### src/rtl/pe_pkg.sv
// Shared definitions for the PE MAC sequencer: controller states and the four
// phase codes of one MAC step.
package pe_pkg;

    typedef enum logic [1:0] {
        ST_IDLE = 2'd0,
        ST_RUN  = 2'd1,
        ST_OUT  = 2'd2
    } state_e;

    localparam logic [1:0] PH_LOAD = 2'd0;
    localparam logic [1:0] PH_MUL  = 2'd1;
    localparam logic [1:0] PH_ACC  = 2'd2;
    localparam logic [1:0] PH_WB   = 2'd3;

endpackage

### src/rtl/pe_mac_sequencer_if.sv
// Operand feed and result collector bundle of the PE MAC sequencer.
interface pe_mac_sequencer_if #(
    parameter int DATA_W = 8,
    parameter int ACC_W  = 24
);
    // Both channels: a transfer happens on a rising edge where valid && ready;
    // the source holds valid and payload stable until that edge.
    logic              in_valid;
    logic              in_ready;
    logic [DATA_W-1:0] in_a;
    logic [DATA_W-1:0] in_b;
    logic              out_valid;
    logic              out_ready;
    logic [ACC_W-1:0]  out_acc;

    modport master (
        output in_valid, in_a, in_b, out_ready,
        input  in_ready, out_valid, out_acc
    );

    modport slave (
        input  in_valid, in_a, in_b, out_ready,
        output in_ready, out_valid, out_acc
    );

endinterface

### src/rtl/pe_phase_cnt.sv
// Two-bit phase counter for the four-phase MAC step; wraps WB -> LOAD.
module pe_phase_cnt (
    input  logic       clk,
    input  logic       clr_i,
    input  logic       adv_i,
    output logic [1:0] phase_o
);

    logic [1:0] cnt_q;
    logic [1:0] cnt_d;

    always_comb begin
        cnt_d = cnt_q;
        if (adv_i) begin
            cnt_d = cnt_q + 2'd1;
        end
    end

    always_ff @(posedge clk) begin
        if (clr_i) begin
            cnt_q <= '0;
        end else begin
            cnt_q <= cnt_d;
        end
    end

    assign phase_o = cnt_q;

endmodule

### src/rtl/pe_mac_sequencer.sv
// Runs one signed MAC per four-phase step (LOAD, MUL, ACC, WB) over a latched
// number of operand pairs, then offers the accumulated result to the collector.
module pe_mac_sequencer
    import pe_pkg::*;
#(
    parameter int DATA_W  = 8,
    parameter int ACC_W   = 24,
    parameter int STEPS_W = 8
) (
    input  logic               clk,
    input  logic               rst,
    input  logic               start,
    input  logic [STEPS_W-1:0] cfg_steps,
    pe_mac_sequencer_if.slave  bus,
    output logic               busy,
    output logic               done,
    output logic [1:0]         phase,
    output state_e             state_dbg
);

    localparam int PROD_W = 2 * DATA_W;

    state_e                     state_q, state_d;
    logic [STEPS_W-1:0]         steps_q, steps_d;
    logic [STEPS_W-1:0]         step_cnt_q, step_cnt_d;
    logic signed [DATA_W-1:0]   a_q, a_d;
    logic signed [DATA_W-1:0]   b_q, b_d;
    logic signed [PROD_W-1:0]   prod_q, prod_d;
    logic signed [ACC_W-1:0]    acc_q, acc_d;
    logic [ACC_W-1:0]           out_acc_q, out_acc_d;
    logic                       done_q, done_d;

    logic [1:0] phase_q;
    logic       ph_clr;
    logic       ph_adv;
    logic       in_ready_w;
    logic       out_valid_w;

    // Phase counter is held at LOAD whenever no step is in flight.
    pe_phase_cnt u_phase_cnt (
        .clk     (clk),
        .clr_i   (rst | ph_clr),
        .adv_i   (ph_adv),
        .phase_o (phase_q)
    );

    always_comb begin
        state_d     = state_q;
        steps_d     = steps_q;
        step_cnt_d  = step_cnt_q;
        a_d         = a_q;
        b_d         = b_q;
        prod_d      = prod_q;
        acc_d       = acc_q;
        out_acc_d   = out_acc_q;
        done_d      = 1'b0;
        ph_clr      = 1'b0;
        ph_adv      = 1'b0;
        in_ready_w  = 1'b0;
        out_valid_w = 1'b0;

        case (state_q)
            ST_IDLE: begin
                ph_clr = 1'b1;
                if (start) begin
                    state_d    = ST_RUN;
                    steps_d    = (cfg_steps == '0) ? STEPS_W'(1) : cfg_steps;
                    step_cnt_d = '0;
                    acc_d      = '0;
                end
            end

            ST_RUN: begin
                case (phase_q)
                    PH_LOAD: begin
                        in_ready_w = 1'b1;
                        if (bus.in_valid) begin
                            a_d    = bus.in_a;
                            b_d    = bus.in_b;
                            ph_adv = 1'b1;
                        end
                    end
                    PH_MUL: begin
                        prod_d = PROD_W'(a_q) * PROD_W'(b_q);
                        ph_adv = 1'b1;
                    end
                    PH_ACC: begin
                        // Sign-extend the product; the sum wraps at ACC_W bits.
                        acc_d  = acc_q + ACC_W'(prod_q);
                        ph_adv = 1'b1;
                    end
                    default: begin
                        ph_adv = 1'b1;
                        if (step_cnt_q == steps_q - STEPS_W'(1)) begin
                            state_d   = ST_OUT;
                            out_acc_d = acc_q;
                        end else begin
                            step_cnt_d = step_cnt_q + STEPS_W'(1);
                        end
                    end
                endcase
            end

            ST_OUT: begin
                ph_clr      = 1'b1;
                out_valid_w = 1'b1;
                if (bus.out_ready) begin
                    state_d = ST_IDLE;
                    done_d  = 1'b1;
                end
            end

            default: begin
                state_d = ST_IDLE;
            end
        endcase
    end

    always_ff @(posedge clk) begin
        if (rst) begin
            state_q    <= ST_IDLE;
            steps_q    <= '0;
            step_cnt_q <= '0;
            a_q        <= '0;
            b_q        <= '0;
            prod_q     <= '0;
            acc_q      <= '0;
            out_acc_q  <= '0;
            done_q     <= 1'b0;
        end else begin
            state_q    <= state_d;
            steps_q    <= steps_d;
            step_cnt_q <= step_cnt_d;
            a_q        <= a_d;
            b_q        <= b_d;
            prod_q     <= prod_d;
            acc_q      <= acc_d;
            out_acc_q  <= out_acc_d;
            done_q     <= done_d;
        end
    end

    assign bus.in_ready  = in_ready_w;
    assign bus.out_valid = out_valid_w;
    assign bus.out_acc   = out_acc_q;
    assign busy          = (state_q != ST_IDLE);
    assign done          = done_q;
    assign phase         = (state_q == ST_RUN) ? phase_q : PH_LOAD;
    assign state_dbg     = state_q;

endmodule

### src/flat_wrapper.sv
// flat-port wrapper written by rule: the top's interface ports become plain ports
module pe_mac_sequencer_flat import pe_pkg::*;
#(
    parameter int DATA_W  = 8,
    parameter int ACC_W   = 24,
    parameter int STEPS_W = 8
)
  (clk, rst, start, cfg_steps, busy, done, phase, state_dbg, bus_in_valid, bus_in_a, bus_in_b, bus_out_ready, bus_in_ready, bus_out_valid, bus_out_acc);
  pe_mac_sequencer_if #(.DATA_W(DATA_W), .ACC_W(ACC_W)) bus_i ();
  input  logic clk;
  input  logic rst;
  input  logic start;
  input  logic [STEPS_W-1:0] cfg_steps;
  output logic busy;
  output logic done;
  output logic [1:0] phase;
  output state_e state_dbg;
  input wire logic [$bits(bus_i.in_valid)-1:0] bus_in_valid;
  input wire logic [$bits(bus_i.in_a)-1:0] bus_in_a;
  input wire logic [$bits(bus_i.in_b)-1:0] bus_in_b;
  input wire logic [$bits(bus_i.out_ready)-1:0] bus_out_ready;
  output wire logic [$bits(bus_i.in_ready)-1:0] bus_in_ready;
  output wire logic [$bits(bus_i.out_valid)-1:0] bus_out_valid;
  output wire logic [$bits(bus_i.out_acc)-1:0] bus_out_acc;
  assign bus_i.in_valid = bus_in_valid;
  assign bus_i.in_a = bus_in_a;
  assign bus_i.in_b = bus_in_b;
  assign bus_i.out_ready = bus_out_ready;
  assign bus_in_ready = bus_i.in_ready;
  assign bus_out_valid = bus_i.out_valid;
  assign bus_out_acc = bus_i.out_acc;
  pe_mac_sequencer #(.DATA_W(DATA_W), .ACC_W(ACC_W), .STEPS_W(STEPS_W)) u_core (.clk(clk), .rst(rst), .start(start), .cfg_steps(cfg_steps), .bus(bus_i), .busy(busy), .done(done), .phase(phase), .state_dbg(state_dbg));
endmodule
### config.mk
export PLATFORM = asap7
export DESIGN_NAME = pe_mac_sequencer_flat
export DESIGN_NICKNAME = d
export VERILOG_FILES = /design/src/rtl/pe_pkg.sv /design/src/rtl/pe_mac_sequencer_if.sv /design/src/rtl/pe_phase_cnt.sv /design/src/rtl/pe_mac_sequencer.sv /design/src/flat_wrapper.sv
export SDC_FILE = /design/constraint.sdc
export NUM_CORES = 1
export LEC_CHECK = 0
export ABC_AREA = 1
export BUFFER_PORTS_ARGS = -buffer_cell BUFx2_ASAP7_75t_R
export CAP_MARGIN = 15
export CORE_UTILIZATION = 50
export CORNER = TC
export CTS_BUF_LIST = BUFx8_ASAP7_75t_R BUFx16f_ASAP7_75t_R
export CTS_CLUSTER_SIZE = 24
export DETAILED_ROUTE_END_ITERATION = 16
export PLACE_DENSITY = 0.78
export SLEW_MARGIN = 0
export SYNTH_ARGS = -nofsm -noshare
export SYNTH_HDL_FRONTEND = slang
export SYNTH_SLANG_ARGS = --single-unit
### constraint.sdc
# times in ps, capacitances in fF
create_clock -name clk -period 1440 [get_ports clk]
set_input_delay 144 -clock clk [delete_from_list [all_inputs] [get_ports clk]]
set_output_delay 144 -clock clk [all_outputs]
set_load 2 [all_outputs]
# Word-level counts from Yosys, hierarchy flattened

Cells that the tools add are included.

Add/subtract/negate cells: 4
$mul: 1
Reductions and logical operators: 15
Equality and inequality tests: 11
Muxes and demuxes: 22
Bitwise operators: 3

Operators with widths:

| kind                                                               | number |
|---|---|
| 24-bit 2-to-1 mux                                                  | 2 |
| 24-bit case mux with 2 select lines                                | 1 |
| 8-bit 2-to-1 mux                                                   | 4 |
| 24-bit by 16-bit adder with 24-bit output                          | 1 |
| 8-bit by 8-bit multiplier with 16-bit output                       | 1 |
| 8-bit case mux with 2 select lines                                 | 1 |
| 2-bit 2-to-1 mux                                                   | 5 |
| 2-bit inequality test, second input constant                       | 5 |
| 3-bit AND reduction                                                | 3 |
| 8-bit by 1-bit adder with 8-bit output, second input constant      | 1 |
| 8-bit == test                                                      | 1 |
| 8-bit logical NOT                                                  | 1 |
| 1-bit 2-to-1 mux                                                   | 8 |
| 4-bit AND reduction                                                | 2 |
| 8-bit by 1-bit subtractor with 8-bit output, second input constant | 1 |
| 2-bit case mux with 3 select lines                                 | 1 |
| 2-bit by 1-bit == test with 1-bit output, second input constant    | 2 |
| 2-bit == test, second input constant                               | 2 |
| 2-bit logical NOT                                                  | 2 |
| 2-bit AND reduction                                                | 2 |
| 2-bit nonzero test                                                 | 2 |
| 2-bit OR reduction                                                 | 2 |
| 3-bit OR reduction                                                 | 1 |
| 2-bit by 1-bit adder with 2-bit output, second input constant      | 1 |
| 3 further kinds                                                    | 4 |

Register bits after elaboration: 101
Logic and storage cells: 66
Output and inout port bits: 32
Bits of input ports: 29

# Logic depth before layout (Yosys ltp)

Gate-level depths: netlist of the first run.

Depth in word-level cells: 5
Mapped depth: 23
Gate-level depth less buffers: 22

# Hierarchy

Synthesis of the first run repeated with hierarchy kept, for this count alone.

Cell total of the unflattened synthesis: 1097
Area total of the unflattened synthesis: 132.211 um2

Modules (own cells, without submodules):

| module           | instances | area an instance (um2) | sequential area each (um2) | cells an instance |
|---|---|---|---|---|
| pe_mac_sequencer | 1         | 130.666                | 28.868                     | 1085 |
| pe_phase_cnt     | 1         | 1.545                  | 0.583                      | 12 |

# Least setup slack after synthesis of the first run

Ideal clock, no wire load.

Path type: register to register
Start: register u_core.a_q[7]
End: register u_core.prod_q[13]
Data arrival time: 571.2 ps
Buffers on the path: 2
Setup slack: 847.9 ps
Setup time: 21.0 ps
Period minus slack after synthesis: 592.1 ps
Data required time: 1419.0 ps
Cell stages (with the launch flop): 16
Cell sequence: DFFHQNx1 -> BUFx2 -> NOR2x1 -> AND2x2 -> OR3x1 -> BUFx2 -> FAx1 -> FAx1 -> INVx1 -> FAx1 -> XOR2x2 -> AND2x2 -> AND3x1 -> AOI221x1 -> XOR2x2 -> AOI21x1

Cells in the longest elaborated chain, start to end: 1

RTL lines:

| what                                         | line                    | RTL |
|---|---|---|
| start, declared                              | pe_mac_sequencer.sv:26  | `logic signed [DATA_W-1:0] a_q, a_d;` |
| start signal, assigned                       | pe_mac_sequencer.sv:124 | `a_q <= '0;` |
| start signal, assigned                       | pe_mac_sequencer.sv:134 | `a_q <= a_d;` |
| 8-bit by 8-bit multiplier with 16-bit output | pe_mac_sequencer.sv:84  | `prod_d = PROD_W'(a_q) * PROD_W'(b_q);` |
| end signal, assigned                         | pe_mac_sequencer.sv:136 | `prod_q <= prod_d;` |
| end, declared                                | pe_mac_sequencer.sv:28  | `logic signed [PROD_W-1:0] prod_q, prod_d;` |

No other way between the ends.
A chain may end at the register's enable or synchronous reset.

# Worst setup path after layout of the first run

Same ends and word-level chain as after synthesis.

==> metrics.md, run 1 <==
| Metric | Value |
|---|---|
| Outcome | finished clean |
| Post-DP HPWL | 1.580 mm |
| Setup TNS | 0 ps |
| Hold_ws | 58.62 ps |
| Most common cell after layout, fill and taps aside | INVx1 |
| Layout Nets | 1146 |
| Initial Util | 50.63% |
| DR vias | 7993 |
| CTS resizes | 0 |
| R2r worst-path depth | 13 |
| Routed Antenna Nets | 0 |
| Port Buffer Count | 60 |
| Worst-path fanout max | 10 |
| Crit path DAT | 686 ps |
| Die Footprint | 316.3 um^2 |
| Worst hold path type | reg2reg |
| Pwr dens | 1475 mW/mm^2 |
| Synth area leaders | DFFHQNx1, FAx1, AOI21x1 |
| Footprint of the multi-input gates | 82.19 um^2 |
| Unrepaired setup endpoints after global routing | no |
| Cts bufs inserted | 9 |
| Setup violations, final | 0 |
| Diode count | 0 |
| Routed Wire Length | 2.008 mm |
| WL/cell | 1.697 um |
| Die Height | 17.79 um |
| Total GRT Usage | 7.943% |
| Grt ovf | 0 |
| Routability cong. | 0.5782 |
| Vias per std cell | 6.757 |
| Leakage | 118.1 nW |
| M2 WL | 825 um |
| Filler cell count | 1207 |
| Max_cap viols | 0 |
| Clock latency on the worst-skew pair | 57 ps |
| # DRC | 0 |
| CTS tree | built |
| Top FF cell, synth | DFFHQNx1 |
| M3 wire len | 993 um |
| H-tree depth | 3 |
| Share of cells above drive strength 1 | 25.68% |
| Required time of the critical path | 1482 ps |
| CTS Hold Buffers Added | 0 |
| Clock Sink Count | 101 |
| Max Clk Rate | 1554 MHz |
| DR top layer | M5 |
| Initial DRT Pass Iterations | 2 |
| Clock root cell | BUFx8 |
| Yosys warns | 1 |
| # IOs | 61 |
| Storage element area | 29.45 um^2 |
| Max Root-Sink Buffers | 2 |
| First-pass GRT wire length | 3.446 mm |
| Max-slew violations | 0 |
| Largest area contributor in the synthesized netlist | DFFHQNx1 |
| Period minus WS final | 643.6 ps |
| Post-synthesis cell type count | 38 |
| Slew @ Worst Pin | 291.5 ps |
| Vias in the first global route | 7554 |
| Post-Syn Area | 124.6 um^2 |
| M4 WL | 164 um |
| Seq/Total Area, Yosys | 23.64% |
| Max IR drop VDD | 0.0006697 V |
| Final Cycle Share | 44.70% |
| Commonest cells after routing, fill and taps aside | INVx1, NOR2x1, DFFHQNx1, NAND2x1, AOI21x1 |
| Hold path depth | 1 |
| Synthesized flop and latch total | 101 |
| Largest net degree at the start of global routing | 58 |
| Clock-pin slew on the worst setup and hold paths | 19 ps |
| Startpoint types | flip-flop |
| Chip Width | 17.79 um |
| Post-CTS Setup Repair Bufs | 0 |
| Core area | 246.1 um^2 |
| Syn nets | 1123 |
| Row Count | 58 |
| Critical path endpoint category | flip-flop |
| Synth Instances | 1040 |
| DRT iter0 DRCs | 138 |
| Setup CP Type | reg2reg |
| Slew HR | 8.898% |
| Synth top area share | 23.64% |
| Avg Inst Size Synth | 0.1198 um^2 |
| Layout Skew | 5.108 ps |
| Asr flop ratio synth | 0% |
| Area Overhead vs Synth | 4.750% |
| Final Hold Viols | 0 |
==> sequential cells by signal, indices dropped and copies added (netlist names) <==
signal / flops
u_core.acc_q: 24
u_core.bus.out_acc: 24
u_core.prod_q: 16
u_core.a_q: 8
u_core.b_q: 8
u_core.step_cnt_q: 8
u_core.steps_q: 8
u_core.state_dbg: 2
u_core.u_phase_cnt.phase_o: 2
u_core.done: 1
==> power breakdown <==
group          internal [W]  switching [W]  total (W)
logic             0.0000191      0.0000260  0.0000452
clock network     0.0000254      0.0000298  0.0000552
registers         0.0000863     0.00000586  0.0000922
total              0.000131      0.0000617   0.000193
==> per-stage QoR <==
stage | instance area, um^2 | power (W) | instances | utilization [%] | worst slack [ps]
global route | 130.5 | 0.0001983 | 1183 | 53.04 | 767.0
floorplan | 124.6 | 0.0001369 | 1040 | - | 847.9
CTS | 130.5 | 0.0001935 | 1183 | 53.04 | 795.6
detailed placement | 128.1 | 0.0001407 | 1168 | 52.07 | 794.0
finish | 130.5 | 0.0001925 | 1183 | 53.04 | 796.4
global placement | 128.1 | 0.0001402 | 1168 | 52.07 | 801.9
==> final timing paths <==
kind,start,end,slack [ps]
worst min-delay path,u_core.prod_q[2],u_core.prod_q[2],59
worst min register to register,u_core.prod_q[2],u_core.prod_q[2],59
worst max register to register,u_core.a_q[7],u_core.prod_q[13],796
worst max-delay path,u_core.a_q[7],u_core.prod_q[13],796
==> worst max-delay path: stages (launching register included) <==
cell and delay, ps:
DFFHQNx1 93, NOR2x1 48, AND2x2 35, OR3x1 53, FAx1 78, FAx1 72
INVx1 19, FAx1 68, XOR2x2 51, AND2x2 25, AND3x1 26, AOI221x1 17
XOR2x2 32, AOI21x1 11
==> metal layers <==
metal	vias to the layer above	track usage [%]
M5	0	1.251
M2	4428	19.63
M3	326	15.96
M4	35	1.857
M7	-	0
M1	3204	-
M6	0	0
==> synth_stat cells, types with 2 or more instances <==
library cell and n:
AOI22x1 2, OA211x2 29, INVx2 4, AOI21x1 83, NOR2x1 106, OR2x2 3, NAND3x2 2, FAx1 54
OR3x1 5, AO221x1 3, NAND3x1 30, BUFx12f 3, NOR3x2 2, OA21x2 39, INVx1 181, XOR2x2 55
BUFx2 47, AND3x1 20, XNOR2x2 11, AO21x1 49, OAI21x1 62, XOR2x1 2, DFFHQNx1 101, NAND2x1 85
BUFx6f 3, MAJx2 2, NAND2x2 2, AOI211x1 2, AND2x2 42, AO32x1 3
==> cell families (layout without fill, tap and decap cells) <==
logic type / count (synthesis) / count (layout) / share of synthesized area, %
fa+ha+maj: 56 / 56 / 9.057
simple gates: 301 / 301 / 23.78
xor+xnor: 68 / 68 / 8.776
compound gates: 274 / 274 / 24.35
flops: 101 / 101 / 23.64
buf+inv: 240 / 267 / 10.40
==> final cells by class <==
class	instances	share of cell area, %
inverter	186	6.300
tap	116	2.592
clock buffer	10	1.340
timing repair buffer	66	3.753
multi-input combinational	699	62.97
sequential	101	22.56
clock inverter	5	0.4803
No activity file was read; power rests on OpenSTA's default activity.
==> inputs of run 2 (changes only) <==
--- a/config.mk
+++ b/config.mk
@@ -13,7 +13,7 @@
 export CTS_BUF_LIST = BUFx8_ASAP7_75t_R BUFx16f_ASAP7_75t_R
 export CTS_CLUSTER_SIZE = 24
 export DETAILED_ROUTE_END_ITERATION = 16
-export PLACE_DENSITY = 0.78
+export PLACE_DENSITY = 0.8
 export SLEW_MARGIN = 0
 export SYNTH_ARGS = -nofsm -noshare
 export SYNTH_HDL_FRONTEND = slang
==> constraint.sdc (replaced) <==
# times in ps, capacitances in fF
create_clock -name clk -period 590 [get_ports clk]
set_input_delay 59 -clock clk [delete_from_list [all_inputs] [get_ports clk]]
set_output_delay 59 -clock clk [all_outputs]
set_load 2 [all_outputs]
==> metrics.md, run 2 (same netlist as run 1, synthesis figures left out) <==
| Metric | Value |
|---|---|
| WL/cell | 1.728 um (+1.8%) |
| Max_cap viols | 0 (unchanged) |
| Clock latency on the worst-skew pair | 58 ps (about the same) |
| Layout Skew | 4.641 ps (-0.4671 ps) |
| Grt ovf | 0 (unchanged) |
| M4 WL | 176 um (+7.3%) |
| M2 WL | 811 um (-1.7%) |
| Final Hold Viols | 0 (unchanged) |
| Max IR drop VDD | 0.002037 V (+200%) |
| Commonest cells after routing, fill and taps aside | INVx1, NOR2x1, DFFHQNx1, NAND2x1, AOI21x1 |
| Critical path cell sequence | XOR2x2 > AND2x4 > OR3x1 > BUFx3 > FAx1 > FAx1 > FAx1 > BUFx3 > XNOR2x2 > AND2x2 > AO221x1 > AOI21x1 > XOR2x2 > AOI21x1 |
| Core area | 246.1 um^2 (unchanged) |
| Setup TNS | 0 ps (unchanged) |
| Unrepaired setup endpoints after global routing | yes |
| Largest net degree at the start of global routing | 57 (-1.7%) |
| CTS tree | built |
| First-pass GRT wire length | 3.561 mm (+3.3%) |
| Required time of the critical path | 634 ps (-848 ps) |
| Initial DRT Pass Iterations | 4 (+2) |
| Diode count | 0 (unchanged) |
| CP bufs+invs | 2 (+1) |
| Routed Wire Length | 2.157 mm (+7.4%) |
| Period minus WS final | 583.9 ps (-59.73 ps) |
| Vias per std cell | 6.705 (-0.76%) |
| Placed cell area | 131.1 um^2 (+2.3%) |
| # DRC | 0 (unchanged) |
| Filler cell count | 1209 (+0.17%) |
| Worst hold path type | in2reg |
| Slowest cell on crit path | FAx1 |
| Most common cell after layout, fill and taps aside | INVx1 |
| Area Overhead vs Synth | 9.969% |
| Max-slew violations | 0 (unchanged) |
| Port Buffer Count | 60 (unchanged) |
| DRT iter0 DRCs | 149 (+8.0%) |
| CP max stage delay | 75 ps (-18 ps) |
| Clock-pin slew on the worst setup and hold paths | 22 ps (+3 ps) |
| Slew @ Worst Pin | 246.7 ps (-44.81 ps) |
| Post-DP HPWL | 1.692 mm (+7.1%) |
| Vias in the first global route | 7838 (+3.8%) |
| Die Footprint | 316.3 um^2 (unchanged) |
| Layout Nets | 1211 (+5.7%) |
| Leakage | 130.8 nW (+11%) |
| Worst path most repeated cell | FAx1 |
| Initial Util | 50.63% (unchanged) |
| H-tree depth | 3 (unchanged) |
| Crit path DAT | 628 ps (-58 ps) |
| HP Start | bus_out_ready |
| Chip Width | 17.79 um (unchanged) |
| Util after Layout | 55.68% (+2.6 points) |
| M3 wire len | 1.135 mm (+14%) |
| Setup violations, final | 0 (unchanged) |
| Share of cells above drive strength 1 | 30.74% (+5.1 points) |
| Setup CP Type | reg2reg |
| Total GRT Usage | 8.369% (+0.43 points) |
| Reg-to-Reg Start | u_core.b_q[3] |
| Routability cong. | 0.5812 (+0.52%) |
| Critical path endpoint category | flip-flop |
| Clock root cell | BUFx8 |
| Pwr dens | 3600 mW/mm^2 (+140%) |
| Footprint of the multi-input gates | 82.48 um^2 (+0.35%) |
| Die Height | 17.79 um (unchanged) |
| DR top layer | M6 |
| Final instance area | 137.0 um^2 (+5.0%) |
| Worst-path fanout max | 5 (-5) |
| Max Clk Rate | 1713 MHz (+10%) |
| Cts bufs inserted | 9 (unchanged) |
| DR vias | 8368 (+4.7%) |
| Outcome | finished clean |
| Storage element area | 29.51 um^2 (+0.20%) |
| # IOs | 61 (unchanged) |
| Row Count | 58 (unchanged) |
| CTS Hold Buffers Added | 0 (unchanged) |
| Clock Sink Count | 101 (unchanged) |
| Slew HR | 22.90% (+14 points) |
| Critical path startpoint | u_core.b_q[3] |
| Final Cycle Share | 98.97% (+54 points) |
| Max Root-Sink Buffers | 2 (unchanged) |
| Cell family with most CP delay | adder cells |
| Startpoint types | flip-flop |
| Routed Antenna Nets | 0 (unchanged) |
[run 2: metal layers]
layer  GRT usage (%)  up-vias
M7                 0        -
M6                 0        0
M5             1.263        3
M4             2.163       33
M3             17.88      368
M2             19.26     4631
M1                 -     3333
[run 2: worst register-to-register path, stage delays in order, from the launching register on]
cell and delay (ps):
DFFHQNx1 73, XOR2x2 39, AND2x4 21, OR3x1 37, BUFx3 29, FAx1 64
FAx1 75, FAx1 63, BUFx3 27, XNOR2x2 30, AND2x2 22, AO221x1 32
AOI21x1 16, XOR2x2 30, AOI21x1 12
[run 2: power breakdown]
part	switching, W	internal, W
logic	0.0000736	0.0000589
registers	0.00000889	0.000211
clock network	0.0000816	0.0000596
total	0.000164	0.000329
[run 2: final timing paths]
path / end / slack [ps] / depth (start not counted)
worst max-delay path: u_core.prod_q[14] / 6 / 14
worst min-delay path: u_core.done / 17 / 2
worst max register to register: u_core.prod_q[14] / 6 / 14
worst min register to register: u_core.prod_q[2] / 62 / 1
[run 2: timing repair]
| action | CTS | global route |
|---|---|---|
| pin swaps | 4 | 32 |
| setup buffers | 2 | 30 |
| setup endpoints to repair | 2 | 5 |
| gates resized for setup | 0 | 13 |
[run 2: layout make-up]
| class | instances | share of cell area (%) |
|---|---|---|
| Multi-Input combinational cell | 699 | 60.19 |
| Sequential cell | 101 | 21.54 |
| Inverter | 186 | 6.023 |
| Clock inverter | 6 | 0.7768 |
| Tap cell | 116 | 2.469 |
| Clock buffer | 9 | 1.149 |
| Timing Repair Buffer | 131 | 7.853 |
[run 2: stage by stage]
| step | total power, W | setup WS, ps | cells | hold slack, ps |
|---|---|---|---|---|
| floorplan | 0.0003341 | 5.297 | 1040 | 56.14 |
| global placement | 0.0003489 | -0.1160 | 1201 | 58.72 |
| detailed placement | 0.0003500 | -6.536 | 1201 | 61.31 |
| CTS | 0.0004857 | 1.109 | 1218 | 16.16 |
| global route | 0.0005079 | -19.61 | 1248 | 14.31 |
| finish | 0.0004933 | 6.103 | 1248 | 16.99 |
==> inputs of run 3 (changes only) <==
--- a/config.mk
+++ b/config.mk
@@ -14,6 +14,7 @@
 export CTS_CLUSTER_SIZE = 24
 export DETAILED_ROUTE_END_ITERATION = 16
 export PLACE_DENSITY = 0.8
+export REMOVE_ABC_BUFFERS = 1
 export SLEW_MARGIN = 0
 export SYNTH_ARGS = -nofsm -noshare
 export SYNTH_HDL_FRONTEND = slang
==> constraint.sdc (replaced) <==
# times in ps, capacitances in fF
create_clock -name clk -period 470 [get_ports clk]
set_input_delay 47 -clock clk [delete_from_list [all_inputs] [get_ports clk]]
set_output_delay 47 -clock clk [all_outputs]
set_load 2 [all_outputs]
==> metrics.md, run 3 (same netlist as run 1, synthesis figures left out) <==
| Metric | Value |
|---|---|
| # IOs | 61 (unchanged) |
| Setup violations, final | 11 (+11) |
| Pre-CTS setup slack | -112.0 ps (-105.5 ps) |
| Filler cell count | 1221 (+0.99%) |
| Required time of the critical path | 513 ps (-121 ps) |
| DRT iter0 DRCs | 152 (+2.0%) |
| Setup CP Type | reg2reg |
| Reg power frac | 42.5% (-2.0 points) |
| Max Root-Sink Buffers | 2 (unchanged) |
| Layout Skew | 4.968 ps (+0.3276 ps) |
| Routed Antenna Nets | 0 (unchanged) |
| Final Hold Viols | 0 (unchanged) |
| Routed Wire Length | 2.172 mm (+0.70%) |
| Max Clk Rate | 1761 MHz (+2.8%) |
| Finished Layout Cells | 1313 (+5.2%) |
| Initial Util | 50.63% (unchanged) |
| Diode count | 0 (unchanged) |
| Share of cells above drive strength 1 | 34.42% (+3.7 points) |
| Max IR drop VDD | 0.002566 V (+26%) |
| Internal power | 0.0004400 W (+34%) |
| Final Cycle Share | 120.8% (+22 points) |
| H-tree depth | 3 (unchanged) |
| Largest net degree at the start of global routing | 57 (unchanged) |
| Vias in the first global route | 8212 (+4.8%) |
| CP max stage delay | 74 ps (about the same) |
| Slowest cell on crit path | FAx1 |
| Post-Place Cells | 1265 (+5.3%) |
| Clock power frac | 29.1% (+0.5 points) |
| Max_cap viols | 0 (unchanged) |
| Core area | 246.1 um^2 (unchanged) |
| NetSw | 0.0002061 W (+26%) |
| Slew HR | 43.28% (+20 points) |
| Worst path most repeated cell | FAx1 |
| WL/cell | 1.654 um (-4.3%) |
| Die Height | 17.79 um (unchanged) |
| Sw Ratio | 31.89% (-1.4 points) |
| Clock latency on the worst-skew pair | 58 ps (about the same) |
| Layout Nets | 1276 (+5.4%) |
| Leakage | 144.7 nW (+11%) |
| Row Count | 58 (unchanged) |
| Area Overhead vs Synth | 15.08% |
| Footprint of the multi-input gates | 82.44 um^2 (about the same) |
| Storage element area | 29.48 um^2 (about the same) |
| Die Footprint | 316.3 um^2 (unchanged) |
| Unrepaired setup endpoints after global routing | yes |
| Most common cell after layout, fill and taps aside | INVx1 |
| First-pass GRT wire length | 3.677 mm (+3.3%) |
| Failing checks | setup timing |
| Critical path cell sequence | NOR2x1 > BUFx3 > FAx1 > FAx1 > FAx1 > FAx1 > BUFx3 > XNOR2x2 > AND2x2 > AO221x1 > AOI21x1 > XOR2x2 > AOI21x1 |
| Routability cong. | 0.5623 (-3.3%) |
| Worst-path fanout max | 5 (unchanged) |
| Comb pwr share | 28.5% (+1.6 points) |
| Chip Width | 17.79 um (unchanged) |
| Initial DRT Pass Iterations | 3 (-1) |
| Clock-pin slew on the worst setup and hold paths | 21 ps (about the same) |
| Vias per std cell | 6.594 (-1.7%) |
| CTS Hold Buffers Added | 0 (unchanged) |
| Slew @ Worst Pin | 181.5 ps (-65.21 ps) |
| Crit path DAT | 611 ps (-17 ps) |
| Final setup margin | -97.91 ps (-104.0 ps) |
| Outcome | finished, violations left |
| Cts bufs inserted | 9 (unchanged) |
| Critical path endpoint category | flip-flop |
| Grt ovf | 0 (unchanged) |
| Commonest cells after routing, fill and taps aside | INVx1, BUFx3, NOR2x1, DFFHQNx1, NAND2x1 |
| Port Buffer Count | 60 (unchanged) |
| Cell family with most CP delay | adder cells |
| # DRC | 0 (unchanged) |
| Pwr dens | 4507 mW/mm^2 (+25%) |
| Util after Layout | 58.27% (+2.6 points) |
| Total GRT Usage | 8.569% (+0.20 points) |
| CP bufs+invs | 2 (unchanged) |
| Startpoint types | flip-flop |
| CTS tree | built |
| Post-DP HPWL | 1.692 mm (about the same) |
| Worst hold path type | in2reg |
| Clock root cell | BUFx8 |
| DR vias | 8658 (+3.5%) |
| Clock Sink Count | 101 (unchanged) |
| Max-slew violations | 0 (unchanged) |
| Period minus WS final | 567.9 ps (-15.99 ps) |
==> run 3: cell count changes in the layout (fill, tap and decap cells not counted), moves of 2 or more <==
cell | before | now
BUFx3 | 68 | 124
BUFx6f | 3 | 12
DFFHQNx1 | 97 | 99
DFFHQNx2 | 4 | 2
NOR2x1 | 103 | 105
NOR2x2 | 4 | 2
==> run 3: per-stage QoR <==
stage          instance area [um^2]  setup TNS, ps   power, W  hold slack (ps)
2_1_floorplan                 119.9         -915.6  0.0004092            41.71
3_3_place_gp                  137.2         -717.8  0.0004537            58.21
3_5_place_dp                  137.2         -787.0  0.0004556            59.15
4_1_cts                       141.9         -687.3  0.0006427            4.080
5_1_grt                       143.4          -1034  0.0006641            4.032
6_report                      143.4         -705.1  0.0006462            5.905
==> run 3: path summary, 6_finish.rpt <==
| kind | from | endpoint | slack [ps] | cells after the start |
|---|---|---|---|---|
| setup / recovery | u_core.a_q[7] | u_core.prod_q[14] | -98 | 13 |
| hold / removal | bus_out_ready | u_core.done | 6 | 2 |
| hold reg to reg | u_core.bus.out_acc[22] | u_core.bus.out_acc[22] | 62 | 3 |
| setup reg to reg | u_core.a_q[7] | u_core.prod_q[14] | -98 | 13 |
==> run 3: routing by layer <==
metal	global-route usage, %	vias up	routed length, um
M2	19.09	4788	798
M6	0	0	0
M4	1.882	49	158
M1	-	3461	-
M7	0	-	0
M5	1.743	0	41
M3	18.76	360	1173
==> run 3: layout make-up <==
| type | instances | area share [%] |
|---|---|---|
| well taps | 116 | 2.359 |
| clock buffers | 10 | 1.322 |
| multi-input cells | 699 | 57.49 |
| repair buffers | 196 | 11.84 |
| inverters | 186 | 5.765 |
| flip-flops and latches | 101 | 20.56 |
| clock inverters | 5 | 0.6711 |
==> run 3: timing repair <==
| action | in CTS | in global routing |
|---|---|---|
| setup endpoints to repair | 11 | 16 |
| setup buffers | 19 | 14 |
| pin swaps | 27 | 20 |
| gates resized for setup | 7 | 6 |
==> run 3: power by group through the flow <==
stage	Clock (W)	Combinational [W]	Sequential, W
6_report	0.000188	0.000184	0.000274
3_5_place_dp	0	0.000171	0.000285
5_1_grt	0.000197	0.000192	0.000275
2_1_floorplan	0	0.000119	0.000290
4_1_cts	0.000190	0.000178	0.000275
3_3_place_gp	0	0.000169	0.000285
